<file path="config.mk">
export PLATFORM = ihp-sg13g2
export DESIGN_NAME = child_dispatch
export DESIGN_NICKNAME = d
export VERILOG_FILES = /design/src/rtl/child_dispatch_pkg.sv /design/src/rtl/cmd_fifo.sv /design/src/rtl/child_dispatch.sv
export SDC_FILE = /design/constraint.sdc
export NUM_CORES = 2
export LEC_CHECK = 0
export BUFFER_PORTS_ARGS = -buffer_cell sg13g2_buf_2
export CAP_MARGIN = 20
export CORE_MARGIN = 22
export CORE_UTILIZATION = 35
export DETAILED_ROUTE_END_ITERATION = 10
export PLACE_DENSITY = 0.64
export SLEW_MARGIN = 20
export SYNTH_ARGS = -nofsm -noshare
export SYNTH_HDL_FRONTEND = slang
export SYNTH_HIERARCHICAL = 1
export SYNTH_SLANG_ARGS = --single-unit
</file>
<file path="constraint.sdc">
create_clock -name Clk -period 2 [get_ports Clk]
set_input_delay 0.4 -clock Clk [delete_from_list [all_inputs] [get_ports Clk]]
set_output_delay 0.4 -clock Clk [all_outputs]
set_load 0.05 [all_outputs]
</file>
<file path="src/rtl/child_dispatch_pkg.sv">
// rtl/child_dispatch_pkg.sv - shared multicore constants and dispatch FSM encoding
package child_dispatch_pkg;

    localparam int         NUM_CORES  = 31;
    localparam logic [4:0] BCAST_ADDR = 5'd31;
    localparam int         MBOX_W     = 32;

    typedef enum logic [1:0] {
        S_IDLE  = 2'd0,
        S_UNI   = 2'd1,
        S_BCAST = 2'd2
    } dispatch_state_e;

endpackage

</file>
<file path="src/rtl/cmd_fifo.sv">
// rtl/cmd_fifo.sv - synchronous command FIFO with first-word-fall-through head
module cmd_fifo #(
    parameter int WIDTH = 37,
    parameter int DEPTH = 4
) (
    input  logic             clk,
    input  logic             rst_n,
    input  logic             push,
    input  logic [WIDTH-1:0] push_data,
    input  logic             pop,
    output logic             full,
    output logic             empty,
    output logic [WIDTH-1:0] head
);

    localparam int PW = $clog2(DEPTH);

    logic [WIDTH-1:0] mem [DEPTH];
    logic [PW-1:0]    wr_ptr;
    logic [PW-1:0]    rd_ptr;
    logic [PW:0]      count;
    logic             push_ok;
    logic             pop_ok;

    assign full    = (count == (PW+1)'(DEPTH));
    assign empty   = (count == '0);
    assign push_ok = push && !full;
    assign pop_ok  = pop && !empty;
    assign head    = mem[rd_ptr];

    // Pointers wrap naturally because DEPTH is a power of two.
    always_ff @(posedge clk or negedge rst_n) begin
        if (!rst_n) begin
            wr_ptr <= '0;
            rd_ptr <= '0;
            count  <= '0;
        end else begin
            if (push_ok) wr_ptr <= wr_ptr + 1'b1;
            if (pop_ok)  rd_ptr <= rd_ptr + 1'b1;
            case ({push_ok, pop_ok})
                2'b10:   count <= count + 1'b1;
                2'b01:   count <= count - 1'b1;
                default: count <= count;
            endcase
        end
    end

    always_ff @(posedge clk) begin
        if (push_ok) mem[wr_ptr] <= push_data;
    end

endmodule

</file>
<file path="src/rtl/child_dispatch.sv">
// rtl/child_dispatch.sv - parent-to-child command scatter into per-child mailboxes
module child_dispatch #(
    parameter int NUM_CORES  = child_dispatch_pkg::NUM_CORES,
    parameter int DATA_W     = child_dispatch_pkg::MBOX_W,
    parameter int FIFO_DEPTH = 4
) (
    input  logic                        Clk,
    input  logic                        Reset,
    input  logic                        par_wr_en,
    input  logic [4:0]                  par_wr_addr,
    input  logic [DATA_W-1:0]           par_wr_data,
    output logic                        par_full,
    output logic                        par_all_taken,
    output logic [7:0]                  drop_count,
    output logic [NUM_CORES*DATA_W-1:0] child_data,
    output logic [NUM_CORES-1:0]        child_valid,
    input  logic [NUM_CORES-1:0]        child_ack
);

    import child_dispatch_pkg::*;

    localparam int CMD_W = 5 + DATA_W;

    dispatch_state_e     state;
    logic                addr_ok;
    logic                push;
    logic                pop;
    logic                drop;
    logic                fifo_empty;
    logic [CMD_W-1:0]    fifo_head;
    logic [4:0]          head_addr;
    logic [DATA_W-1:0]   head_data;
    logic                head_free;
    logic                any_valid;
    logic [NUM_CORES-1:0] load_vec;
    logic [DATA_W-1:0]   mbox [NUM_CORES];

    assign addr_ok = (par_wr_addr == BCAST_ADDR) || (32'(par_wr_addr) < NUM_CORES);
    assign push    = par_wr_en && !par_full && addr_ok;
    assign drop    = par_wr_en && (par_full || !addr_ok);

    cmd_fifo #(
        .WIDTH (CMD_W),
        .DEPTH (FIFO_DEPTH)
    ) u_cmd_fifo (
        .clk       (Clk),
        .rst_n     (Reset),
        .push      (push),
        .push_data ({par_wr_addr, par_wr_data}),
        .pop       (pop),
        .full      (par_full),
        .empty     (fifo_empty),
        .head      (fifo_head)
    );

    assign head_addr     = fifo_head[CMD_W-1 -: 5];
    assign head_data     = fifo_head[DATA_W-1:0];
    assign any_valid     = |child_valid;
    assign par_all_taken = fifo_empty && !any_valid;

    // The FIFO already holds registered state, so the dispatch state is a
    // pure decode of its head; this keeps write-to-valid at two cycles.
    always_comb begin
        state = S_IDLE;
        if (!fifo_empty) begin
            state = (head_addr == BCAST_ADDR) ? S_BCAST : S_UNI;
        end
    end

    always_comb begin
        head_free = 1'b0;
        for (int i = 0; i < NUM_CORES; i++) begin
            if (head_addr == 5'(i)) head_free = !child_valid[i];
        end
    end

    always_comb begin
        pop      = 1'b0;
        load_vec = '0;
        case (state)
            S_UNI: begin
                if (head_free) begin
                    pop = 1'b1;
                    for (int i = 0; i < NUM_CORES; i++) begin
                        load_vec[i] = (head_addr == 5'(i));
                    end
                end
            end
            S_BCAST: begin
                if (!any_valid) begin
                    pop      = 1'b1;
                    load_vec = '1;
                end
            end
            default: begin
                pop      = 1'b0;
                load_vec = '0;
            end
        endcase
    end

    // Loads only target empty mailboxes, so load and ack never collide.
    always_ff @(posedge Clk or negedge Reset) begin
        if (!Reset) begin
            child_valid <= '0;
            for (int i = 0; i < NUM_CORES; i++) mbox[i] <= '0;
        end else begin
            for (int i = 0; i < NUM_CORES; i++) begin
                if (load_vec[i]) begin
                    child_valid[i] <= 1'b1;
                    mbox[i]        <= head_data;
                end else if (child_ack[i]) begin
                    child_valid[i] <= 1'b0;
                end
            end
        end
    end

    always_ff @(posedge Clk or negedge Reset) begin
        if (!Reset) begin
            drop_count <= '0;
        end else if (drop && (drop_count != 8'hFF)) begin
            drop_count <= drop_count + 8'd1;
        end
    end

    for (genvar g = 0; g < NUM_CORES; g++) begin : g_flat
        assign child_data[g*DATA_W +: DATA_W] = mbox[g];
    end

endmodule

</file>
<file path="ihp-sg13g2_excerpts/config.mk">
# Some lines of ihp-sg13g2/config.mk
# A value set with ?= is a default, which the design's own settings replace.
export DONT_USE_CELLS += \
sg13g2_lgcp_1 \
sg13g2_sighold \
sg13g2_slgcp_1 \
sg13g2_dfrbp_2
export MIN_ROUTING_LAYER    ?= Metal2
export MAX_ROUTING_LAYER    ?= Metal5
</file>
<file path="ihp-sg13g2_excerpts/tech.lef">
# Some lines of ihp-sg13g2/lef/sg13g2_tech.lef
LAYER Metal2
  TYPE ROUTING ;
  DIRECTION VERTICAL ;
  PITCH 0.48 ;
  WIDTH 0.20 ;
END Metal2
LAYER Metal3
  TYPE ROUTING ;
  DIRECTION HORIZONTAL ;
  PITCH 0.42 ;
  WIDTH 0.20 ;
END Metal3
LAYER Metal4
  TYPE ROUTING ;
  DIRECTION VERTICAL ;
  PITCH 0.48 ;
  WIDTH 0.20 ;
END Metal4
LAYER Metal5
  TYPE ROUTING ;
  DIRECTION HORIZONTAL ;
  PITCH 0.42 ;
  WIDTH 0.20 ;
END Metal5
# Some lines of ihp-sg13g2/lef/sg13g2_stdcell.lef
SITE CoreSite
  CLASS CORE ;
  SIZE 0.48 BY 3.78 ;
END CoreSite
</file>
<file path="ihp-sg13g2_excerpts/setRC.tcl">
# Some lines of ihp-sg13g2/setRC.tcl
# kohm/um and pF/um, for estimates until the routed wires are extracted.
set_layer_rc -layer Metal2 -resistance 2.53519E-03 -capacitance 1.69121E-04
set_layer_rc -layer Metal3 -resistance 1.54329E-03 -capacitance 1.82832E-04
set_layer_rc -layer Metal4 -resistance 6.31424E-04 -capacitance 1.66454E-04
set_layer_rc -layer Metal5 -resistance 6.84051E-04 -capacitance 8.57431E-05
set_wire_rc -signal -resistance 2.07259E-03 -capacitance 1.73072E-04
set_wire_rc -clock -resistance 2.48603E-03 -capacitance 1.44812E-04
</file>
<file path="ihp-sg13g2_excerpts/cells.lib">
/* An excerpt, not the whole library; the values are those that the flow read. It holds, for a
   selection of cell families, the type with the most total area after synthesis. Some cells of the
   worst setup path after synthesis are included. Some of that path's arcs have their delay table,
   in full. Everything else is left out. */
/* ihp-sg13g2/lib/sg13g2_stdcell_typ_1p20V_25C.lib */
library (sg13g2_stdcell_typ_1p20V_25C) {
  delay_model : table_lookup;
  capacitive_load_unit (1,pf);
  leakage_power_unit : "1pW";
  time_unit : "1ns";
  voltage_unit : "1V";
  nom_temperature : 25;
  nom_voltage : 1.2;
  operating_conditions (sg13g2_stdcell_typ_1p20V_25C) {
    process : 1;
    temperature : 25;
    voltage : 1.2;
  }
  lu_table_template (TIMING_DELAY_7x7ds1) {
    variable_1 : input_net_transition;
    variable_2 : total_output_net_capacitance;
  }
  cell (sg13g2_and4_1) {
    area : 14.5152;
    pin (X) {
      direction : "output";
      function : "(A*B*C*D)";
      max_capacitance : 0.3;
      timing () {
        related_pin : "A";
        timing_sense : positive_unate;
        timing_type : combinational;
        cell_rise (TIMING_DELAY_7x7ds1) {
          index_1 ("0.0186, 0.0966, 0.174, 0.3294, 0.6408, 1.263, 2.5074");
          index_2 ("0.001, 0.0234, 0.039, 0.0648, 0.108, 0.18, 0.3");
          values ( \
            "0.113783, 0.19665, 0.242218, 0.314731, 0.434768, 0.634549, 0.966897", \
            "0.14386, 0.227413, 0.2729, 0.345443, 0.465448, 0.665044, 0.997441", \
            "0.168425, 0.252895, 0.298685, 0.371451, 0.491633, 0.691146, 1.02355", \
            "0.205512, 0.291996, 0.338017, 0.410977, 0.531537, 0.730977, 1.06367", \
            "0.258575, 0.351427, 0.397371, 0.469836, 0.589715, 0.788515, 1.12142", \
            "0.332953, 0.439785, 0.486001, 0.559043, 0.678693, 0.87797, 1.20978", \
            "0.438103, 0.566954, 0.618976, 0.693217, 0.813993, 1.01386, 1.3455" \
          );
        }
      }
    }
    pin (A) {
      direction : "input";
      capacitance : 0.00236977;
    }
    pin (B) {
      direction : "input";
      capacitance : 0.00249579;
    }
    pin (C) {
      direction : "input";
      capacitance : 0.00249119;
    }
    pin (D) {
      direction : "input";
      capacitance : 0.00249915;
    }
  }
  cell (sg13g2_buf_4) {
    area : 14.5152;
    pin (X) {
      direction : "output";
      function : "A";
      max_capacitance : 1.2;
      timing () {
        related_pin : "A";
        timing_sense : positive_unate;
        timing_type : combinational;
        cell_rise (TIMING_DELAY_7x7ds1) {
          index_1 ("0.0186, 0.0966, 0.174, 0.3294, 0.6408, 1.263, 2.5074");
          index_2 ("0.001, 0.0936, 0.156, 0.2592, 0.432, 0.72, 1.2");
          values ( \
            "0.0708627, 0.146472, 0.190494, 0.262318, 0.382614, 0.582578, 0.915767", \
            "0.112562, 0.189354, 0.233147, 0.305124, 0.425221, 0.625319, 0.958699", \
            "0.142069, 0.221334, 0.264958, 0.336668, 0.456993, 0.657009, 0.989728", \
            "0.186016, 0.270647, 0.313167, 0.384914, 0.504516, 0.704125, 1.03711", \
            "0.250398, 0.343617, 0.387176, 0.458528, 0.576566, 0.774763, 1.10751", \
            "0.343592, 0.452729, 0.497676, 0.567669, 0.685707, 0.882699, 1.21466", \
            "0.476174, 0.609273, 0.659483, 0.731131, 0.84833, 1.04444, 1.3752" \
          );
        }
      }
    }
    pin (A) {
      direction : "input";
      capacitance : 0.00370215;
    }
  }
  cell (sg13g2_buf_8) {
    area : 23.5872;
    cell_leakage_power : 692.69;
    pin (X) {
      direction : "output";
      function : "A";
      max_capacitance : 2.4;
    }
    pin (A) {
      direction : "input";
      capacitance : 0.00856578;
    }
  }
  cell (sg13g2_dfrbpq_1) {
    area : 48.9888;
    cell_leakage_power : 510.516;
    pin (Q) {
      direction : "output";
      function : "IQ";
      max_capacitance : 0.3;
    }
    pin (CLK) {
      direction : "input";
      capacitance : 0.00276968;
    }
    pin (D) {
      direction : "input";
      capacitance : 0.00141962;
    }
    pin (RESET_B) {
      direction : "input";
      capacitance : 0.00508666;
    }
    ff (IQ,IQN) {
      clear : "RESET_B'";
      clocked_on : "CLK";
      next_state : "D";
    }
  }
  cell (sg13g2_mux2_1) {
    area : 18.144;
    cell_leakage_power : 246.339;
    pin (X) {
      direction : "output";
      function : "(!S*A0)+(S*A1)";
      max_capacitance : 0.3;
    }
    pin (A0) {
      direction : "input";
      capacitance : 0.00278055;
    }
    pin (A1) {
      direction : "input";
      capacitance : 0.00288461;
    }
    pin (S) {
      direction : "input";
      capacitance : 0.00505031;
    }
  }
  cell (sg13g2_nand2b_1) {
    area : 9.072;
    cell_leakage_power : 128.618;
    pin (Y) {
      direction : "output";
      function : "!(!A_N*B)";
      max_capacitance : 0.3;
    }
    pin (A_N) {
      direction : "input";
      capacitance : 0.00224218;
    }
    pin (B) {
      direction : "input";
      capacitance : 0.00302537;
    }
  }
  cell (sg13g2_nor3_1) {
    area : 9.072;
    pin (Y) {
      direction : "output";
      function : "!(A+B+C)";
      max_capacitance : 0.3;
      timing () {
        related_pin : "A";
        timing_sense : negative_unate;
        timing_type : combinational;
        cell_fall (TIMING_DELAY_7x7ds1) {
          index_1 ("0.0186, 0.0966, 0.174, 0.3294, 0.6408, 1.263, 2.5074");
          index_2 ("0.001, 0.0234, 0.039, 0.0648, 0.108, 0.18, 0.3");
          values ( \
            "0.0278029, 0.0786997, 0.112268, 0.167292, 0.258999, 0.411497, 0.665395", \
            "0.0590057, 0.125673, 0.161481, 0.217407, 0.309087, 0.461483, 0.715203", \
            "0.0774816, 0.161785, 0.203353, 0.263944, 0.358093, 0.510699, 0.764345", \
            "0.102843, 0.216692, 0.26917, 0.342482, 0.448096, 0.60715, 0.861856", \
            "0.136892, 0.296937, 0.368279, 0.46441, 0.595926, 0.780998, 1.05418", \
            "0.17963, 0.408639, 0.510187, 0.642554, 0.821055, 1.05737, 1.38524", \
            "0.229591, 0.550907, 0.699447, 0.892119, 1.14014, 1.46802, 1.89721" \
          );
        }
      }
    }
    pin (A) {
      direction : "input";
      capacitance : 0.00301098;
    }
    pin (B) {
      direction : "input";
      capacitance : 0.00302226;
    }
    pin (C) {
      direction : "input";
      capacitance : 0.00289876;
    }
  }
}
</file>
# Use of the excerpt's cells after synthesis
# synth_cell_usage
lib_cell	count	area_um2
dfrbpq_1	1186	58100.7
mux2_1	1133	20557.2
buf_8	78	1839.8
buf_4	59	856.4
nand2b_1	48	435.5
nor3_1	21	190.5
and4_1	4	58.1
types not in the excerpt (33)	424	6535.4
total	2953	88573.5

# Slew, load and delay along the worst setup path after synthesis
# OpenSTA, ideal clock, no wires.
# synth_path_start
path_type	reg-to-reg
launch_clock_arrival_ns	0.0000
# synth_path_arcs
lib_cell	pins	edge_in_out	input_transition_ns	fanout	load_cap_pF	arc_delay_ns
dfrbpq_1	CLK to Q	rise to rise	0.0000	1	0.0023	0.1511
buf_1	A to X	rise to rise	0.0221	3	0.0092	0.0752
buf_4	A to X	rise to rise	0.0474	10	0.0856	0.1557
mux4_1	S0 to X	rise to fall	0.0997	1	0.0026	0.2411
buf_2	A to X	fall to fall	0.0374	9	0.0235	0.1002
buf_1	A to X	fall to fall	0.0487	10	0.0316	0.1396
mux2_1	S to X	fall to rise	0.1046	1	0.0030	0.1571
nor3_1	C to Y	rise to fall	0.0434	1	0.0030	0.0364
nor4_1	B to Y	fall to rise	0.0351	1	0.0024	0.1324
and4_1	A to X	rise to rise	0.1066	1	0.0029	0.1542
a221oi_1	B1 to Y	rise to fall	0.0396	1	0.0022	0.0596
buf_1	A to X	fall to fall	0.0634	8	0.0233	0.1273
nor2b_1	A to Y	fall to rise	0.0799	5	0.0141	0.1366
and4_1	D to X	rise to rise	0.1393	1	0.0030	0.1863
nor3_1	A to Y	rise to fall	0.0395	1	0.0014	0.0372
# synth_capture
arrival_ns	1.8902
required_ns	1.8805
path_slack_ns	-0.0097

==> impl_results.md <==
- R2r setup slk: -0.12 ns
- DP HPWL: 212 mm
- Worst Tran Pin Value: 0.389 ns
- # DRC: 0
- Slew margin rel.: 0.845
- Overall Global Routing Usage: 0.109
- R2r startpoint: u_cmd_fifo/rd_ptr[0]$_DFFE_PN0P_
- CP max FO: 8
- Seq pwr share: 0.403
- N_taps: 0
- # Max-Cap Violations: 0
- Combinational power share: 0.417
- WHS Path Cells: 2
- RSZ-0062 raised after global routing: true
- Startpoint types: register
- Worst-path clk slew: 0.03 ns
- Vias in the first global route: roughly 33000
- Crit share post-route: 1.06
- Diodes inserted: 0
- Sw Share: 0.349
- Final Critical Period: 2.12 ns
- Seq/Total Area, Yosys: 0.656
- Post-DP Area: 103000 um2
- Vias per Instance: 6.23
- Max Freq: 0.471 GHz
- Core Box Area: 251000 um2
- Routed via count: around 31000
- Sum Neg Setup Slack: -6.04 ns
- Total congestion overflow: 0
- Clk pwr share: 0.180
- Post-Synthesis Cells: 2953
- Power density over cell area: roughly 1100 nW/um2
- Initial core utilization: 0.353
- Critical path arrival: approximately 2.5 ns
- Clock root buffer: buf_16
- Cell area after layout: 117000 um2
- Worst path required time: approximately 2.4 ns
- Endpoints failing hold: 0
- Worst-Skew Late Latency: 0.48 ns
- WHS Endpoint: u_cmd_fifo/mem[1][10]$_DFFE_PP_
- Most common cell after layout, fill and taps aside: buf_2
- Worst vdd ir: between 15 and 20 mV
- Layout Nets: 5096
- Cell variety after synth: 40
- GPL Wtd Cong: 0.591
- CP Capture Type: register
- CP Class: reg2reg
- Die height: between 500 and 600 um
- Hold Crit Start: par_wr_data[10]
- Critical Path Max Stage Delay: approximately 0.24 ns
- Status: complete, but fails checks
- Failing checks: max-fanout violations, negative setup slack
- Internal Power: approximately 83 mW
- Critical-path top delay cell: mux4_1
- Placement Rows: 132
- Worst Skew: between 0.08 and 0.09 ns
- TritonCTS Sinks: between 1000 and 1500
- Mapped Area: 88600 um2
- Worst hold path type: in2reg
- Htree depth: 5
- I/O pin total: approximately 1100
- Drt pass-1 iters: 4
- Worst-path cell chain: buf_8 > buf_8 > mux4_1 > buf_2 > buf_2 > or3_1 > buf_2 > buf_1 > nor4_2 > nor2_2 > buf_8 > buf_1 > buf_8 > mux2_1
- R2R cell count: 14
- Most frequent cells in the layout: 1216 x buf_2, 1181 x dfrbpq_1, 1133 x mux2_1, 455 x buf_1, 277 x buf_16
- Area of the die: 299000 um2
- Initial antenna violation count: 1
- DRT iter0 DRCs: 1915
- Most used cell, CP: buf_8
- Clk buf depth: 4
- Area Growth Syn to Fin: 32.3%
- Synth Warn #: 4
- Final slew viol count: 0
- Max-fanout violation count: 1
- TritonCTS buffer count: 198
- Ys flop type: dfrbpq_1
- NetSw: ~44 mW
- CP Buf/Inv Count: 9
- Worst R2R End: child_data[3]$_DFFE_PN0P_
- ANT nets after route: 0
- Mean Syn Cell Area: 30.0 um2
- CTS tree: done
- Ratio of cells with drive above 1 in the final layout: 0.360
- First-pass GRT wire length: 346 mm
- Chip Width: between 500 and 600 um
- Largest net degree at the start of global routing: 17
- Setup slack after layout: -0.124 ns
- Synth Register Bits: between 1000 and 1500
- WL final: 265 mm
- # setup viols final: 120
- P_leak: 9530 nW
- IO Port Bufs: between 1000 and 1500
- Wire length per cell: around 53 um
- Cell family with most CP delay: buffers and inverters
==> synth_stat cells (15+ instances only) <==
| master | count | area share |
|---|---|---|
| buf_16 | 38 | 0.019 |
| mux4_1 | 37 | 0.016 |
| buf_4 | 59 | 0.0097 |
| nand2b_1 | 48 | 0.0049 |
| nor3_1 | 21 | 0.0022 |
| o21ai_1 | 25 | 0.0026 |
| a21oi_2 | 16 | 0.0026 |
| inv_1 | 20 | 0.0012 |
| buf_8 | 78 | 0.021 |
| dfrbpq_1 | 1186 | 0.66 |
| buf_1 | 123 | 0.010 |
| mux2_1 | 1133 | 0.23 |
| nor2_1 | 26 | 0.0021 |
| buf_2 | 15 | 0.0015 |
==> how the worst max path moves through the flow <==
stage | from | end | depth (start not counted)
floorplan | u_cmd_fifo/rd_ptr[0]$_DFFE_PN0P_ | u_cmd_fifo/count[1]$_DFFE_PN0P_ | 16
global placement | u_cmd_fifo/rd_ptr[0]$_DFFE_PN0P_ | u_cmd_fifo/count[1]$_DFFE_PN0P_ | 13
detailed placement | u_cmd_fifo/rd_ptr[0]$_DFFE_PN0P_ | child_data[738]$_DFFE_PN0P_ | 10
CTS | child_valid[21]$_DFFE_PN0P_ | par_all_taken | 7
global route | child_valid[5]$_DFFE_PN0P_ | par_all_taken | 6
finish | u_cmd_fifo/rd_ptr[0]$_DFFE_PN0P_ | child_data[3]$_DFFE_PN0P_ | 14
==> state kept, by name, indices dropped and copies added (netlist names) <==
register,cells
child_data,992
u_cmd_fifo/mem,148
child_valid,31
drop_count,8
u_cmd_fifo/count,3
u_cmd_fifo/rd_ptr,2
u_cmd_fifo/wr_ptr,2
==> logic make-up after synthesis <==
family	after synthesis	synth area share
other	1	0.0000819
muxes	1184	0.251
xor gates and xnor gates	10	0.00164
and+or+nand+nor	182	0.0213
DFF	1186	0.656
buffers and inverters	333	0.0627
AOI/OAI and AO/OA	57	0.00711
==> area by class of cell <==
type,count,area [um2]
clock buffer,209,9480
inverter,20,114
multi-input combinational,1433,25100
tie,148,1070
clock inverter,3,21.8
fill,13300,134000
sequential,1186,58100
timing repair buffer,2038,23300
==> per-stage QoR <==
step / instances / util / power, mW / hold WS [ns] / setup WS (ns)
global route: 5037 / 0.467 / 131 / 0.0722 / -0.403
CTS: 4850 / 0.449 / 125 / 0.000934 / -0.0976
finish: 5037 / 0.467 / 127 / 0.208 / -0.124
detailed placement: 4609 / 0.409 / 101 / 0.286 / -0.0128
global placement: 4609 / 0.409 / 101 / 0.286 / -0.0135
floorplan: 3100 / - / 81.4 / 0.295 / 0.0307
==> what timing repair did <==
action	4_1_cts	5_1_grt
setup endpoints to repair	176	583
hold buffers	9	60
setup buffers	20	138
gates resized for setup	26	316
pin swaps	14	32
endpoints found under the hold margin	9	175
==> routing by layer <==
layer,part of all wire,vias up,global-route usage,wire length (um)
Metal1,-,15400,-,-
Metal2,0.47,15500,0.232,124000
Metal3,0.51,487,0.204,136000
Metal4,0.015,35,0.00123,3940
Metal5,0.0030,-,0.000971,803
==> power groups by stage <==
stage	registers, mW	clock network [mW]	logic, mW
final	51.2	22.8	53.0
after global routing	51.8	23.8	55.8
after CTS	51.0	22.8	50.7
after detailed placement	51.2	0	50.2
after global placement	51.1	0	49.9
after floorplan	63.0	0	18.4
No activity file was read; power rests on OpenSTA's default activity.
